<file path="config.mk">
export PLATFORM = asap7
export DESIGN_NAME = debounce_bank
export DESIGN_NICKNAME = d
export VERILOG_FILES = /design/src/rtl/debounce_bank.sv
export SDC_FILE = /design/constraint.sdc
export NUM_CORES = 1
export LEC_CHECK = 0
export ABC_CLOCK_PERIOD_IN_PS = 300
export BUFFER_PORTS_ARGS = -buffer_cell BUFx2_ASAP7_75t_R
export CORE_MARGIN = 1.2
export CORE_UTILIZATION = 41
export CORNER = TC
export CTS_BUF_LIST = BUFx4_ASAP7_75t_R BUFx8_ASAP7_75t_R
export CTS_CLUSTER_DIAMETER = 20
export DETAILED_ROUTE_END_ITERATION = 16
export PLACE_DENSITY_LB_ADDON = 0.08
export SYNTH_ARGS = -nofsm -noshare
export SYNTH_HDL_FRONTEND = slang
export SYNTH_SLANG_ARGS = --single-unit
</file>
<file path="constraint.sdc">
# times in ps, capacitances in fF
create_clock -name clk -period 300 [get_ports clk]
set_input_delay 45 -clock clk [delete_from_list [all_inputs] [get_ports clk]]
set_output_delay 45 -clock clk [all_outputs]
set_load 5 [all_outputs]
</file>
<file path="src/rtl/debounce_bank.sv">
// debounce_bank: per-channel input synchroniser, settle filter, edge pulses and optional auto-repeat.
module debounce_bank #(
    parameter int                  CHANNELS      = 8,
    parameter int                  CLK_FREQ      = 100,
    parameter int                  JITTER_MAX    = 10000,
    parameter logic [CHANNELS-1:0] INIT_VALUE    = '0,
    parameter logic [CHANNELS-1:0] REPEAT_MASK   = '0,
    parameter int                  REPEAT_DELAY  = 500000,
    parameter int                  REPEAT_PERIOD = 100000
) (
    input  logic                clk,
    input  logic                rst,
    input  logic [CHANNELS-1:0] sig_i,
    output logic [CHANNELS-1:0] sig_o,
    output logic [CHANNELS-1:0] rise_o,
    output logic [CHANNELS-1:0] fall_o,
    output logic [CHANNELS-1:0] press_o
);
    localparam int CLK_COUNT  = CLK_FREQ * JITTER_MAX;
    localparam int DELAY_CYC  = CLK_FREQ * REPEAT_DELAY;
    localparam int PERIOD_CYC = CLK_FREQ * REPEAT_PERIOD;
    localparam int CW         = $clog2(CLK_COUNT);
    localparam int HW_RAW     = $clog2(DELAY_CYC) > $clog2(PERIOD_CYC) ? $clog2(DELAY_CYC) : $clog2(PERIOD_CYC);
    localparam int HW         = HW_RAW < 1 ? 1 : HW_RAW;
    genvar n;
    generate
        for (n = 0; n < CHANNELS; n++) begin : g_ch
            logic          s0, s1, st, rise, fall, rep, rph;
            logic [CW-1:0] cnt;
            logic [HW-1:0] hcnt;
            logic          settle_done, flip;
            assign settle_done = cnt == CW'(CLK_COUNT - 1);
            assign flip        = (s1 != st) && settle_done;
            always_ff @(posedge clk) begin
                if (rst) begin
                    s0   <= INIT_VALUE[n];
                    s1   <= INIT_VALUE[n];
                    st   <= INIT_VALUE[n];
                    cnt  <= '0;
                    rise <= 1'b0;
                    fall <= 1'b0;
                    hcnt <= '0;
                    rph  <= 1'b0;
                    rep  <= 1'b0;
                end else begin
                    s0   <= sig_i[n];
                    s1   <= s0;
                    rise <= flip && s1;
                    fall <= flip && !s1;
                    cnt  <= (s1 == st || settle_done) ? '0 : cnt + CW'(1);
                    if (flip)
                        st <= s1;
                    // a falling edge also swallows any repeat due on that same edge
                    if (!REPEAT_MASK[n] || !st || flip) begin
                        hcnt <= '0;
                        rph  <= 1'b0;
                        rep  <= 1'b0;
                    end else if (hcnt == (rph ? HW'(PERIOD_CYC - 1) : HW'(DELAY_CYC - 1))) begin
                        hcnt <= '0;
                        rph  <= 1'b1;
                        rep  <= 1'b1;
                    end else begin
                        hcnt <= hcnt + HW'(1);
                        rep  <= 1'b0;
                    end
                end
            end
            assign sig_o[n]   = st;
            assign rise_o[n]  = rise;
            assign fall_o[n]  = fall;
            assign press_o[n] = rise | rep;
        end
    endgenerate
endmodule

</file>
<file path="asap7_excerpts/config.mk">
# From asap7/config.mk (excerpt)
# A value set with ?= is a default, which the design's own settings replace.
export DONT_USE_CELLS          = *x1p*_ASAP7* *xp*_ASAP7*
export DONT_USE_CELLS          += SDF* ICG*
export IO_PLACER_H             ?= M4
export IO_PLACER_V             ?= M5
export MIN_ROUTING_LAYER       ?= M2
export MIN_CLK_ROUTING_LAYER   ?= M4
export MAX_ROUTING_LAYER       ?= M7
</file>
<file path="asap7_excerpts/tech.lef">
# From asap7/lef/asap7_tech_1x_201209.lef (excerpt)
LAYER M2
  TYPE ROUTING ;
  DIRECTION HORIZONTAL ;
  WIDTH 0.018 ;
  PITCH 0.045 0.036 ;
END M2
LAYER M3
  TYPE ROUTING ;
  DIRECTION VERTICAL ;
  PITCH 0.036 ;
  WIDTH 0.018 ;
END M3
LAYER M4
  TYPE ROUTING ;
  DIRECTION HORIZONTAL ;
  PITCH 0.048 ;
  WIDTH 0.024 ;
END M4
LAYER M5
  TYPE ROUTING ;
  DIRECTION VERTICAL ;
  PITCH 0.048 ;
  WIDTH 0.024 ;
END M5
LAYER M6
  TYPE ROUTING ;
  DIRECTION HORIZONTAL ;
  PITCH 0.064 ;
  WIDTH 0.032 ;
END M6
LAYER M7
  TYPE ROUTING ;
  DIRECTION VERTICAL ;
  PITCH 0.064 ;
  WIDTH 0.032 ;
  TYPE ROUTING ;
  DIRECTION VERTICAL ;
END M7
# From asap7/lef/asap7sc7p5t_28_R_1x_220121a.lef (excerpt)
SITE asap7sc7p5t
  CLASS CORE ;
  SIZE 0.054 BY 0.270 ;
END asap7sc7p5t
</file>
<file path="asap7_excerpts/setRC.tcl">
# From asap7/setRC.tcl (excerpt)
# kohm/um and fF/um, for estimates until the routed wires are extracted.
set_layer_rc -layer M2 -resistance 4.62311E-02 -capacitance 1.84542E-01
set_layer_rc -layer M3 -resistance 3.63251E-02 -capacitance 1.53955E-01
set_layer_rc -layer M4 -resistance 2.03083E-02 -capacitance 1.89434E-01
set_layer_rc -layer M5 -resistance 1.93005E-02 -capacitance 1.71593E-01
set_layer_rc -layer M6 -resistance 1.18619E-02 -capacitance 1.76146E-01
set_layer_rc -layer M7 -resistance 1.25311E-02 -capacitance 1.47030E-01
set_wire_rc -signal -resistance 3.23151E-02 -capacitance 1.73323E-01
set_wire_rc -clock -resistance 5.13971E-02 -capacitance 1.44549E-01
</file>
<file path="asap7_excerpts/cells.lib">
/* An excerpt, not the whole library; the values are those that the flow read. Cells: for some kinds
   of gate, the type with the most instances after synthesis of run 1. It also covers part of the
   worst setup path after layout of run 1. Some of that path's arcs have their delay table, in full.
   Units and nominal conditions, the same in each file, are given once. Everything else is left out.
   */
/* asap7/lib/NLDM/asap7sc7p5t_INVBUF_RVT_TT_nldm_220122.lib.gz */
library (asap7sc7p5t_INVBUF_RVT_TT_nldm_211120) {
  delay_model : table_lookup;
  capacitive_load_unit (1,ff);
  leakage_power_unit : "1pW";
  time_unit : "1ps";
  voltage_unit : "1V";
  nom_temperature : 25;
  nom_voltage : 0.7;
  operating_conditions (PVT_0P7V_25C) {
    process : 1;
    temperature : 25;
    voltage : 0.7;
  }
  cell (INVx1_ASAP7_75t_R) {
    area : 0.04374;
    leakage_power () {
      value : 51.1588;
    }
    pin (Y) {
      direction : output;
      function : "!A";
    }
    pin (A) {
      direction : input;
      capacitance : 0.619928;
      rise_capacitance : 0.619928;
      fall_capacitance : 0.619647;
    }
  }
}
/* asap7/lib/NLDM/asap7sc7p5t_SEQ_RVT_TT_nldm_220123.lib */
library (asap7sc7p5t_SEQ_RVT_TT_nldm_220123) {
  lu_table_template (delay_template_7x7) {
    variable_1 : input_net_transition;
    variable_2 : total_output_net_capacitance;
  }
  cell (DFFHQNx1_ASAP7_75t_R) {
    area : 0.2916;
    leakage_power () {
      value : 229.737;
    }
    pin (QN) {
      direction : output;
      function : "IQN";
      timing () {
        related_pin : "CLK";
        timing_sense : non_unate;
        timing_type : rising_edge;
        cell_fall (delay_template_7x7) {
          index_1 ("5, 10, 20, 40, 80, 160, 320");
          index_2 ("0.72, 1.44, 2.88, 5.76, 11.52, 23.04, 46.08");
          values ( \
            "45.3965, 50.6291, 58.9449, 71.3712, 92.0028, 130.155, 205.035", \
            "47.1353, 52.3665, 60.6831, 73.1098, 93.7363, 131.906, 206.78", \
            "50.4067, 55.6394, 63.9543, 76.3841, 97.0178, 135.181, 210.049", \
            "56.0443, 61.2689, 69.5821, 82.014, 102.663, 140.816, 215.688", \
            "63.7522, 69.0054, 77.3232, 89.7627, 110.403, 148.556, 223.446", \
            "74.2208, 79.4393, 87.7537, 100.194, 120.85, 159.017, 233.905", \
            "88.24, 93.4425, 101.744, 114.199, 134.848, 173.039, 247.907" \
          );
        }
      }
    }
    pin (CLK) {
      direction : input;
      capacitance : 0.474736;
      rise_capacitance : 0.474467;
      fall_capacitance : 0.474736;
    }
    pin (D) {
      direction : input;
      capacitance : 0.558822;
      rise_capacitance : 0.558822;
      fall_capacitance : 0.555706;
    }
    ff (IQN,IQNN) {
      clocked_on : "CLK";
      next_state : "!D";
    }
  }
}
/* asap7/lib/NLDM/asap7sc7p5t_SIMPLE_RVT_TT_nldm_211120.lib.gz */
library (asap7sc7p5t_SIMPLE_RVT_TT_nldm_211120) {
  lu_table_template (delay_template_7x7_x1) {
    variable_1 : input_net_transition;
    variable_2 : total_output_net_capacitance;
  }
  cell (AND3x1_ASAP7_75t_R) {
    area : 0.08748;
    leakage_power () {
      value : 100.76;
    }
    pin (Y) {
      direction : output;
      function : "(A * B * C)";
    }
    pin (A) {
      direction : input;
      capacitance : 0.589755;
      rise_capacitance : 0.589102;
      fall_capacitance : 0.589755;
    }
    pin (B) {
      direction : input;
      capacitance : 0.553015;
      rise_capacitance : 0.553015;
      fall_capacitance : 0.541101;
    }
    pin (C) {
      direction : input;
      capacitance : 0.55229;
      rise_capacitance : 0.55229;
      fall_capacitance : 0.539277;
    }
  }
  cell (NAND2x1_ASAP7_75t_R) {
    area : 0.08748;
    leakage_power () {
      value : 91.2355;
    }
    pin (Y) {
      direction : output;
      function : "(!A) + (!B)";
      timing () {
        related_pin : "B";
        timing_sense : negative_unate;
        timing_type : combinational;
        cell_rise (delay_template_7x7_x1) {
          index_1 ("5, 10, 20, 40, 80, 160, 320");
          index_2 ("0.72, 1.44, 2.88, 5.76, 11.52, 23.04, 46.08");
          values ( \
            "8.419, 11.4826, 17.3441, 28.825, 51.5979, 97.0323, 187.847", \
            "10.162, 13.1686, 19.0423, 30.5922, 53.3917, 98.8044, 189.635", \
            "13.3084, 16.7799, 22.6515, 34.1504, 57.0868, 102.469, 193.251", \
            "17.7759, 22.5123, 29.8862, 41.8162, 64.6018, 110.272, 200.694", \
            "24.1527, 30.6965, 40.686, 55.8825, 79.3889, 124.63, 215.237", \
            "33.4962, 42.2914, 56.0224, 77.1194, 108.249, 155.287, 246.146", \
            "47.5216, 58.9688, 78.0247, 106.629, 149.89, 212.137, 307.112" \
          );
        }
      }
    }
    pin (A) {
      direction : input;
      capacitance : 0.990183;
      rise_capacitance : 0.990183;
      fall_capacitance : 0.953971;
    }
    pin (B) {
      direction : input;
      capacitance : 0.990331;
      rise_capacitance : 0.988843;
      fall_capacitance : 0.990331;
    }
  }
  cell (OR3x1_ASAP7_75t_R) {
    area : 0.08748;
    leakage_power () {
      value : 98.7865;
    }
    pin (Y) {
      direction : output;
      function : "(A) + (B) + (C)";
    }
    pin (A) {
      direction : input;
      capacitance : 0.591509;
      rise_capacitance : 0.591509;
      fall_capacitance : 0.589412;
    }
    pin (B) {
      direction : input;
      capacitance : 0.553062;
      rise_capacitance : 0.541743;
      fall_capacitance : 0.553062;
    }
    pin (C) {
      direction : input;
      capacitance : 0.553348;
      rise_capacitance : 0.540973;
      fall_capacitance : 0.553348;
    }
  }
}
</file>
The excerpt's cells in the synthesized netlist of run 1
Cells by type: DFFHQNx1 (number 200, total area 58.320 um^2); AND3x1 (number 130, total area 11.372 um^2); NAND2x1 (number 97, total area 8.486 um^2); OR3x1 (number 71, total area 6.211 um^2); INVx1 (number 66, total area 2.887 um^2); other types (20) (number 342, total area 35.356 um^2); total (number 906, total area 122.632 um^2).

Cell delays on the worst setup path of the routed design of run 1
Loads are pin plus wire capacitance. Wire resistance can move a delay away from a plain table lookup.

Kind: reg2reg. Launch clock arrival: 80.7 ps.

Arcs: DFFHQNx1 (arc CLK->QN, transitions rise->fall, wire delay to the input 0.0 ps, slew at the input 21.3 ps, output load 1.61 fF, arc delay 56.9 ps, arrival at the output 137.6 ps); OR5x1 (arc E->Y, transitions fall->fall, wire delay to the input 0.2 ps, slew at the input 26.4 ps, output load 4.48 fF, arc delay 67.4 ps, arrival at the output 205.2 ps); OR5x1 (arc E->Y, transitions fall->fall, wire delay to the input 0.8 ps, slew at the input 44.7 ps, output load 3.85 fF, arc delay 67.7 ps, arrival at the output 273.8 ps); OR4x1 (arc D->Y, transitions fall->fall, wire delay to the input 0.4 ps, slew at the input 40.0 ps, output load 1.73 fF, arc delay 48.3 ps, arrival at the output 322.5 ps); NAND2x1 (arc B->Y, transitions fall->rise, wire delay to the input 0.2 ps, slew at the input 21.7 ps, output load 0.66 fF, arc delay 13.4 ps, arrival at the output 336.0 ps); AND3x1 (arc C->Y, transitions rise->rise, wire delay to the input 0.1 ps, slew at the input 18.4 ps, output load 0.60 fF, arc delay 25.1 ps, arrival at the output 361.2 ps).

Arrival: 361.2 ps. Required time: 366.6 ps. Path slack: 5.4 ps.

==> results.md, run 1 <==
- Number of diodes: 0
- VDD IR max: 4.550 mV
- Hold Violations, Final: 0
- Hold Path Class: input port to register
- GR Overflow Total: 0
- Adder-cell area share of the yosys netlist: 0%
- Syn_nets: 916
- Yosys top cell by area: DFFHQNx1
- M2 wire length: 830 µm
- Share of cells above drive strength 1: a little under a third
- Fillers: 1411
- Final setup vio count: 0
- Hpwl dp: about 1.4 mm
- WL/cell: 1.661 µm
- Layout net count: 1014
- Number of global-route vias before repair: 7395
- DRC Markers: 0
- CTS sink cnt: 200
- CP Max Fanout: 6
- Slew Limit Fails: 0
- Ports: 42
- CTS Buffer Depth: 2
- Unrepaired setup endpoints after global routing: false
- Mean post-synth cell area: 0.1354 µm²
- Compound-Gate Fraction of Synth Area: roughly 5%
- Post-route ant nets: 0
- Multi-input gate area: between 50 and 60 µm²
- Yosys Warn Count: 1
- Run status: complete, no violations
- Minimum clock period: 294.6 ps
- Combinational family with the most area after synthesis: simple AND/OR/NAND/NOR gates
- Die ar.: 387.9 µm²
- Cell Area, Placed: between 100 and 150 µm²
- Worst EP required: 367 ps
- Register area: 58.32 µm²
- Final setup margin: 5.371 ps
- Setup WS pre-CTS: 6.871 ps
- Crit path kind: register to register
- Crit path DAT: 361 ps
- First-pass GRT wire length: approximately 3.2 mm
- Vias per inst: 6.639
- Post-synthesis sequential area ratio: 47.56%
- Worst slew pin tran: 116.9 ps
- Clock Latency Late Sink: roughly 83 ps
- Cells after Synth: 906
- Routed WL: between 1.5 and 2 mm
- CTS tree: built
- Post-synthesis cell type count: 25
- Area growth syn-to-layout: 13.01%
- Die W: 19.69 µm
- Clock slew at reported path FFs: 23 ps
- Initial DRC count: 190
- GP Congestion: 0.5212
- Largest net degree at the start of global routing: 21
- Synth top area share: 47.56%
- Hold slack: 6.944 ps
- Area of the mapped netlist: around 120 µm²
- FFs w/ async S/R, synth: 0%
- XOR/XNOR Fraction of Synth Area: 5.505%
- Design area: 138.6 µm²
- # port buffers: 41
- Relative slew slack: between 60% and 70%
- Pwr Density: 9685 nW/µm²
- Max H-tree Level: 4
- Clock Skews: 6.921 ps
- TritonCTS Buffers: 17
- Largest cells by area after synthesis: DFFHQNx1, AND3x1, NAND2x1, OR3x1, XOR2x2
- WL M4: a little under 90 µm
- Main synth FF type: DFFHQNx1
- M3 wire length: 949 µm
- Fmax: roughly 3400 MHz
- Die height: 19.69 µm
- Yosys reg bits: 200
- Gr usage total: 6.110%
- Startpoint type of the worst setup path: register
- Starting Density: 41.85%
- Static Leak: 0.1341 µW
- Vias: approximately 7.6k
- Router iterations before antenna repair: 3
- Maximum Capacitance Violations: 0
- Row Count: 63
- CP Capture Type: register
- Core Footprint: 293.0 µm²
- Post-synthesis simple-gate area fraction: 36.14%
- Root Driver: BUFx4
- Final total power: between 1000 and 1500 µW
- Fin crit share: around 100%
-- critical path, cell delays in order, from the launching register on --
cell and delay (ps):
DFFHQNx1 57, OR5x1 67, OR5x1 68, OR4x1 48
NAND2x1 13, AND3x1 25
-- final timing paths --
check | start | endpoint | slack, ps | cells past startpoint
hold / removal | rst | g_ch[5].st | 7 | 3
setup / recovery | g_ch[1].cnt[4] | g_ch[1].cnt[12] | 5 | 5
hold reg to reg | g_ch[0].s0 | g_ch[0].s1 | 47 | 1
setup reg to reg | g_ch[1].cnt[4] | g_ch[1].cnt[12] | 5 | 5
-- metrics by stage --
| stage | TNS (ps) | cells | util [%] |
|---|---|---|---|
| 2_1_floorplan | -115.7 | 906 | - |
| 5_1_grt | 0 | 1143 | 47.30 |
| 6_report | 0 | 1143 | 47.30 |
| 3_3_place_gp | 0 | 1095 | 45.10 |
| 3_5_place_dp | 0 | 1095 | 45.10 |
| 4_1_cts | 0 | 1143 | 47.29 |
-- placed cells by master (no fill, tap or decap), drive strengths merged, types with 17 or more instances in the layout --
master	instances
DFFHQN	200
BUF	153
OR4	32
NAND2	97
OR3	71
OAI21	35
AND3	131
XOR2	33
INV	76
OR5	17
AND2	58
OR2	40
AND4	17
NOR2	22
-- layout make-up --
| class | count | share of cell area [%] |
|---|---|---|
| clock buffers | 18 | 2.167 |
| clock inverters | 14 | 1.631 |
| inverters | 66 | 2.083 |
| multi-input cells | 584 | 41.29 |
| flip-flops and latches | 200 | 42.08 |
| well taps | 126 | 2.651 |
| repair buffers | 135 | 8.090 |
-- cells in the mapped netlist (10+ instances only) --
cell type and instances:
OAI21x1 35, OR5x1 17, DFFHQNx1 200, AND3x1 130
INVx1 66, BUFx2 51, OR3x1 71, NOR2x1 22
XOR2x2 33, OA211x2 10, NAND2x1 97, AND4x1 17
OR2x2 40, AND2x2 58, OR4x1 32
-- layer usage --
| layer | part of all wire [%] | vias to the layer above | global-route usage [%] |
|---|---|---|---|
| M1 | - | 3227 | - |
| M2 | 44 | 4151 | 13.72 |
| M3 | 50 | 178 | 12.64 |
| M4 | 4.6 | 32 | 1.980 |
| M5 | 1.6 | 0 | 1.331 |
| M6 | 0 | 0 | 0 |
| M7 | 0 | - | 0 |
-- repair_timing --
action | CTS | global route
setup buffers | 0 | 0
endpoints found under the setup margin | 0 | 4
hold buffers | 16 | 0
endpoints found under the hold margin | 8 | 0
gates resized for setup | 0 | 1
-- logic make-up after synthesis --
group,count (synthesis)
flops,200
buf+inv,122
compound gates,52
xor+xnor,42
simple gates,490
-- sequential cells by signal, summed over array words and instances (netlist names) --
signal     cells
g_ch.cnt     160
g_ch.fall      8
g_ch.rise      8
g_ch.s0        8
g_ch.s1        8
g_ch.st        8
-- power by group --
| part | leakage [µW] | switching, µW | internal (µW) |
|---|---|---|---|
| Clock | 0.00580 | 304 | 220 |
| Sequential | 0.0438 | 2.93 | 788 |
| Combinational | 0.0845 | 13.5 | 14.1 |
Power figures use the tool's default switching activity.
==> run 2: changes to the inputs <==
--- a/config.mk
+++ b/config.mk
@@ -5,7 +5,7 @@
 export SDC_FILE = /design/constraint.sdc
 export NUM_CORES = 1
 export LEC_CHECK = 0
-export ABC_CLOCK_PERIOD_IN_PS = 300
+export ABC_CLOCK_PERIOD_IN_PS = 235
 export BUFFER_PORTS_ARGS = -buffer_cell BUFx2_ASAP7_75t_R
 export CORE_MARGIN = 1.2
 export CORE_UTILIZATION = 41
@@ -14,6 +14,7 @@
 export CTS_CLUSTER_DIAMETER = 20
 export DETAILED_ROUTE_END_ITERATION = 16
 export PLACE_DENSITY_LB_ADDON = 0.08
+export REMOVE_ABC_BUFFERS = 1
 export SYNTH_ARGS = -nofsm -noshare
 export SYNTH_HDL_FRONTEND = slang
 export SYNTH_SLANG_ARGS = --single-unit
==> constraint.sdc (replaced) <==
# times in ps, capacitances in fF
create_clock -name clk -period 235 [get_ports clk]
set_input_delay 35.25 -clock clk [delete_from_list [all_inputs] [get_ports clk]]
set_output_delay 35.25 -clock clk [all_outputs]
set_load 5 [all_outputs]
==> run 2 against run 1 <==
  * The run now ends with negative setup slack unresolved
  * Largest power group unchanged
  * Highest routed layer unchanged
  * Sequential share of layout area down 5.5 points
  * First-iteration DRC count down 46%
  * Total power up 31%
  * Core utilization up 7.1 points
  * Routed wire length up 14%
  * Register-to-register slack worse by 55 ps
==> results.md, run 2 (synthesis gave the netlist of run 1 again) <==
- Layout net count: 1207 (was 1014)
- Worst slew pin tran: 71.78 ps (was 116.9 ps)
- Fin crit share: 121.1% (was 98.21%)
- Hold Path Class: input port to register (unchanged)
- Core Footprint: 293.0 µm² (unchanged)
- TritonCTS Buffers: 17 (unchanged)
- Setup TNS: -4430 ps (was 0 ps)
- CP Max Fanout: 10 (was 6)
- Unrepaired setup endpoints after global routing: true (was false)
- Area growth syn-to-layout: 30.08% (was 13.01%)
- Most frequent cells in the layout: BUFx3, DFFHQNx1, AND3x1, NAND2x1, OR3x1 (was DFFHQNx1, AND3x1, NAND2x1, BUFx3, OR3x1)
- Ports: 42 (unchanged)
- Max H-tree Level: 4 (unchanged)
- GR Overflow Total: 0 (unchanged)
- DRC Markers: 0 (unchanged)
- Cell Area, Placed: 144.0 µm² (was 132.1 µm²)
- CTS sink cnt: 200 (unchanged)
- GP Congestion: 0.5331 (was 0.5212)
- Hold EP: g_ch[7].s0 (was g_ch[5].st)
- Die W: 19.69 µm (unchanged)
- Most common cell after layout, fill and taps aside: BUFx3 (was DFFHQNx1)
- Router iterations before antenna repair: 3 (unchanged)
- Share of cells above drive strength 1: 43.97% (was 31.56%)
- Static Leak: 0.1843 µW (was 0.1341 µW)
- Worst r2r src: g_ch[6].cnt[4] (was g_ch[1].cnt[4])
- Clock Latency Late Sink: 83 ps (about the same)
- Reg2reg end: g_ch[6].cnt[14] (was g_ch[1].cnt[12])
- Die ar.: 387.9 µm² (unchanged)
- Hold slack: 5.727 ps (was 6.944 ps)
- Worst reg-to-reg path cell count: 6 (was 5)
- Top reg by flops: g_ch.cnt (unchanged)
- Starting Density: 41.85% (unchanged)
- Crit path kind: register to register (unchanged)
- Register area: 58.32 µm² (unchanged)
- Die height: 19.69 µm (unchanged)
- Row Count: 63 (unchanged)
- Run status: finished with violations (was complete, no violations)
- Final setup vio count: 165 (was 0)
- Root Driver: BUFx4 (unchanged)
- Clock Skews: 6.488 ps (was 6.921 ps)
- Vias: 8455 (was 7588)
- Number of diodes: 0 (unchanged)
- Clock slew at reported path FFs: 23 ps (about the same)
- Gr usage total: 6.933% (was 6.110%)
- CTS Buffer Depth: 2 (unchanged)
- Worst hold stages: 4 (was 3)
- Design area: 159.5 µm² (was 138.6 µm²)
- Post-route ant nets: 0 (unchanged)
- Relative slew slack: 77.57% (was 63.47%)
- CTS tree: built (unchanged)
- Max reg flops: 160 (unchanged)
- First-pass GRT wire length: 3.661 mm (was 3.217 mm)
- Worst EP required: 309 ps (was 367 ps)
- Violations in the final reports: negative setup slack
- VDD IR max: 4.636 mV (was 4.550 mV)
- Initial DRC count: 103 (was 190)
- Pwr Density: 11020 nW/µm² (was 9685 nW/µm²)
- Hold Startpoint: sig_i[7] (was rst)
- Maximum Capacitance Violations: 0 (unchanged)
- Multi-input gate area: 59.44 µm² (was 57.23 µm²)
- Final setup margin: -49.53 ps (was 5.371 ps)
- Largest net degree at the start of global routing: 20 (was 21)
- Startpoint type of the worst setup path: register (unchanged)
- # port buffers: 41 (unchanged)
- Number of global-route vias before repair: 8493 (was 7395)
- Hold Violations, Final: 0 (unchanged)
- Hpwl dp: 1.559 mm (was 1.392 mm)
- Vias per inst: 6.329 (was 6.639)
- Routed WL: 2.157 mm (was 1.899 mm)
- CP Capture Type: register (unchanged)
- WL/cell: 1.615 µm (was 1.661 µm)
- Slew Limit Fails: 0 (unchanged)
- Fillers: 1502 (was 1411)
- Minimum clock period: 284.5 ps (was 294.6 ps)
- Reg-to-reg slack, setup: -50 ps (was 5 ps)
- Fmax: 3515 MHz (was 3394 MHz)
- Crit path DAT: 358 ps (was 361 ps)
## run 2: layout make-up
type,count,area share (%)
well taps,126,2.303
flip-flops and latches,200,36.56
clock buffers,19,1.947
multi-input cells,585,37.26
inverters,66,1.874
repair buffers,327,18.71
clock inverters,13,1.344
## run 2: worst max-delay path by stage
stage | startpoint | to | slack [ps] | cells after the start
final | g_ch[6].cnt[4] | g_ch[6].cnt[14] | -50 | 6
after CTS | g_ch[6].cnt[0] | g_ch[6].cnt[14] | -50 | 6
after floorplan | g_ch[3].cnt[0] | g_ch[3].cnt[16] | -108 | 5
after global placement | g_ch[6].cnt[4] | g_ch[6].cnt[14] | -70 | 6
after detailed placement | g_ch[6].cnt[4] | g_ch[6].cnt[14] | -72 | 6
after global routing | g_ch[3].cnt[2] | g_ch[3].cnt[19] | -56 | 6
## run 2: timing repair
item,CTS,global route
endpoints found under the hold margin,11,2
hold buffers,18,2
endpoints found under the setup margin,176,177
gates cloned,7,1
resized for setup,74,20
pin swaps,117,40
setup buffers,36,18
## run 2: worst max-delay path, cell delays in order, from the launching register on
cell,delay (ps)
DFFHQNx1,56
OR5x1,57
OR5x1,45
BUFx6f,24
OR3x1,37
XOR2x2,37
AND2x2,19
## run 2: metal layers
| layer | up-vias | global-route usage [%] | wire length, µm |
|---|---|---|---|
| M5 | 0 | 1.477 | 40 |
| M7 | - | 0 | 0 |
| M3 | 196 | 15.55 | 1151 |
| M4 | 41 | 1.598 | 74 |
| M6 | 0 | 0 | 0 |
| M2 | 4605 | 14.74 | 890 |
| M1 | 3613 | - | - |
## run 2: power by group
group          internal [µW]  switching (µW)
registers               1010            3.04
logic                   25.9            21.1
clock network            294             408
## run 2: stage by stage
stage	util [%]	std cells	worst slack (ps)	power [µW]
CTS	53.75	1319	-50.27	1768
floorplan	-	850	-107.6	1069
detailed placement	49.16	1227	-72.16	1088
global placement	49.16	1227	-69.74	1087
finish	54.44	1336	-49.53	1758
global route	54.44	1336	-56.16	1797
==> run 3: changes to the inputs <==
--- a/config.mk
+++ b/config.mk
@@ -5,6 +5,7 @@
 export SDC_FILE = /design/constraint.sdc
 export NUM_CORES = 1
 export LEC_CHECK = 0
+export ABC_AREA = 1
 export ABC_CLOCK_PERIOD_IN_PS = 235
 export BUFFER_PORTS_ARGS = -buffer_cell BUFx2_ASAP7_75t_R
 export CORE_MARGIN = 1.2
==> run 3 against run 2 <==
  * The flow still finishes with violations (negative setup slack)
  * Via count rose by 16%
  * Die area up 25%
  * Largest power group unchanged
  * Design area rose by 20%
  * Core utilization fell by 3.2 points
  * Critical path depth grew 1
  * Synthesized cell count up 39%
  * Synthesized area grew 28%
  * Highest routed layer unchanged
  * Sequential power barely moved
  * Combinational power up 4%
  * Clock-buffer cell count decreased by 1
==> results.md, run 3 <==
- Run status: finished with violations (unchanged)
- Violations in the final reports: negative setup slack (unchanged)
- Worst reg-to-reg path cell count: 7 (was 6)
- Area growth syn-to-layout: 21.88% (was 30.08%)
- Cells after Synth: 1256 (was 906)
- Max incr delay on CP: 56 ps (was 57 ps)
- Pwr Density: 9078 nW/µm² (was 11020 nW/µm²)
- Root Driver: BUFx4 (unchanged)
- Yosys reg bits: 200 (unchanged)
- Number of diodes: 0 (unchanged)
- GP Congestion: 0.5305 (was 0.5331)
- GR Overflow Total: 0 (unchanged)
- Final setup margin: -4.628 ps (was -49.53 ps)
- # port buffers: 41 (unchanged)
- Area of the mapped netlist: 157.1 µm² (was 122.6 µm²)
- WL/cell: 1.461 µm (was 1.615 µm)
- Crit-path cells: BUFx3, OR4x1, NOR2x1, AOI21x1, BUFx3, NAND2x1, NOR2x1 (was OR5x1, OR5x1, BUFx6f, OR3x1, XOR2x2, AND2x2)
- Clock Latency Late Sink: 85 ps (was 83 ps)
- CP max stage cell: DFFHQNx1 (was OR5x1)
- Largest net degree at the start of global routing: 19 (was 20)
- Layout net count: 1552 (was 1207)
- Share of cells above drive strength 1: 34.60% (was 43.97%)
- Row Count: 71 (was 63)
- TritonCTS Buffers: 17 (unchanged)
- Multi-input gate area: 87.25 µm² (was 59.44 µm²)
- Worst r2r src: g_ch[7].cnt[1] (was g_ch[6].cnt[4])
- Reg-to-reg slack, setup: -5 ps (was -50 ps)
- Fmax: 4173 MHz (was 3515 MHz)
- Main synth FF type: DFFHQNx1 (unchanged)
- Core Footprint: 373.7 µm² (was 293.0 µm²)
- Fillers: 1987 (was 1502)
- DRC Markers: 0 (unchanged)
- Gr usage total: 6.546% (was 6.933%)
- Die W: 21.98 µm (was 19.69 µm)
- Top reg by flops: g_ch.cnt (unchanged)
- Mean post-synth cell area: 0.1251 µm² (was 0.1354 µm²)
- Design area: 191.5 µm² (was 159.5 µm²)
- CTS sink cnt: 200 (unchanged)
- Initial DRC count: 122 (was 103)
- Starting Density: 42.04% (was 41.85%)
- Hold slack: 6.243 ps (was 5.727 ps)
- Clock Skews: 6.377 ps (was 6.488 ps)
- Most frequent cells in the layout: BUFx3, NOR2x1, DFFHQNx1, NAND2x1, INVx1 (was BUFx3, DFFHQNx1, AND3x1, NAND2x1, OR3x1)
- Worst slew pin tran: 68.89 ps (was 71.78 ps)
- Setup TNS: -24.88 ps (was -4430 ps)
- Startpoint type of the worst setup path: register (unchanged)
- CP Max Fanout: 5 (was 10)
- Vias per inst: 5.792 (was 6.329)
- Hold Startpoint: rst (was sig_i[7])
- Unrepaired setup endpoints after global routing: true (unchanged)
- Crit path kind: register to register (unchanged)
- Die height: 21.98 µm (was 19.69 µm)
- Fin crit share: 102.0% (was 121.1%)
- Minimum clock period: 239.6 ps (was 284.5 ps)
- Synth top area share: 37.12% (was 47.56%)
- Ports: 42 (unchanged)
- Crit path DAT: 317 ps (was 358 ps)
- Register area: 58.32 µm² (unchanged)
- Maximum Capacitance Violations: 0 (unchanged)
- Clock slew at reported path FFs: 22 ps (was 23 ps)
- CTS Buffer Depth: 2 (unchanged)
- Synth top cells by count: NOR2x1, DFFHQNx1, NAND2x1, INVx1, AOI21x1 (was DFFHQNx1, AND3x1, NAND2x1, OR3x1, INVx1)
- Hpwl dp: 1.916 mm (was 1.559 mm)
- Routed WL: 2.480 mm (was 2.157 mm)
- VDD IR max: 3.739 mV (was 4.636 mV)
- Cell Area, Placed: 178.4 µm² (was 144.0 µm²)
- Number of global-route vias before repair: 9537 (was 8493)
- Most common cell after layout, fill and taps aside: BUFx3 (unchanged)
- Reg2reg end: g_ch[7].cnt[18] (was g_ch[6].cnt[14])
- Placed cells: 1590 (was 1227)
- Worst Setup SP: g_ch[7].cnt[1] (was g_ch[6].cnt[4])
- Max H-tree Level: 4 (unchanged)
- Yosys Warn Count: 1 (unchanged)
- Post-route ant nets: 0 (unchanged)
- Count leader, synth: NOR2x1 (was DFFHQNx1)
- Final Non-Filler Cells: 1697 (was 1336)
- Post-synthesis sequential area ratio: 37.12% (was 47.56%)
- FFs w/ async S/R, synth: 0% (unchanged)
- Hold Path Class: input port to register (unchanged)
- Static Leak: 0.1961 µW (was 0.1843 µW)
- Relative slew slack: 78.47% (was 77.57%)
- Slew Limit Fails: 0 (unchanged)
- Vias: 9829 (was 8455)
- Hold Violations, Final: 0 (unchanged)
- Max reg flops: 160 (unchanged)
- Final setup vio count: 17 (was 165)
- Final total power: 1738 µW (was 1758 µW)
- CP Capture Type: register (unchanged)
- CTS tree: built (unchanged)
- First-pass GRT wire length: 4.182 mm (was 3.661 mm)
- Post-synthesis cell type count: 31 (was 25)
- Router iterations before antenna repair: 4 (was 3)
- Yosys top cell by area: DFFHQNx1 (unchanged)
- Worst EP required: 313 ps (was 309 ps)
- Setup crit end: g_ch[7].cnt[18] (was g_ch[6].cnt[14])
- Largest cells by area after synthesis: DFFHQNx1, NOR2x1, NAND2x1, AOI21x1, INVx1 (was DFFHQNx1, AND3x1, NAND2x1, OR3x1, XOR2x2)
- Die ar.: 482.9 µm² (was 387.9 µm²)
run 3: changes by cell type after synthesis, sizes merged, moves of 24 or more:
cell	change
OR2	-37
INV	+114
AO21	+32
NAND3	+42
NOR2	+192
NOR3	+24
OR3	-57
AND3	-55
NAND2	+107
AOI21	+64
run 3: kinds of logic (layout without fill, tap and decap cells):
| group | count (synthesis) | count (layout) | share of synthesized area, % |
|---|---|---|---|
| buffers and inverters | 231 | 530 | 8.083 |
| AND/OR/NAND/NOR | 650 | 650 | 41.55 |
| XOR/XNOR | 34 | 34 | 3.471 |
| AO/OA/AOI/OAI | 141 | 141 | 9.781 |
| flip-flops | 200 | 200 | 37.12 |
run 3: critical path: cells and delay by family (launching register included):
| kind | cells | cell delay (ps) |
|---|---|---|
| compound gates | 1 | 24 |
| buf+inv | 2 | 56 |
| simple gates | 4 | 95 |
| flops | 1 | 56 |
run 3: per-layer routing:
layer | wire length [µm] | up-vias | global-route usage [%]
M1 | - | 4451 | -
M6 | 0 | 0 | 0
M2 | 1134 | 5164 | 15.18
M3 | 1197 | 167 | 13.06
M7 | 0 | - | 0
M5 | 61 | 0 | 1.810
M4 | 86 | 47 | 1.794
run 3: timing repair:
action                                 4_1_cts  5_1_grt
setup buffers                               10       38
pin swaps                                    8       42
endpoints found under the hold margin       10        1
hold buffers                                24        1
cloned                                       0        2
gates resized for setup                     17       34
setup endpoints to repair                   37      138
run 3: how the worst min path moves through the flow:
stage                      end  slack, ps  depth (start not counted)
finish              g_ch[1].st          6                          3
global route        g_ch[1].st          4                          3
detailed placement  g_ch[2].s1         49                          1
floorplan           g_ch[0].st         30                          1
global placement    g_ch[3].s1         49                          1
CTS                 g_ch[0].s0       0.02                          4
run 3: layout make-up:
class,instances,area share (%)
multi-input cells,825,45.56
flip-flops and latches,200,30.46
repair buffers,318,14.82
inverters,180,4.355
well taps,142,2.162
clock buffers,18,1.568
clock inverters,14,1.081
run 3: through the flow:
stage                     utilization, %  setup WS, ps
final                              51.24        -4.628
after global routing               51.24        -12.43
after CTS                          49.95        -2.841
after detailed placement           47.75        -6.406
after global placement             47.75        -4.618
after floorplan                        -        -61.62
run 3: report_power, final:
group          internal [µW]  total (µW)  switching, µW
combinational           22.6        49.0           26.2
clock                    282         680            399
sequential              1010        1010           3.34
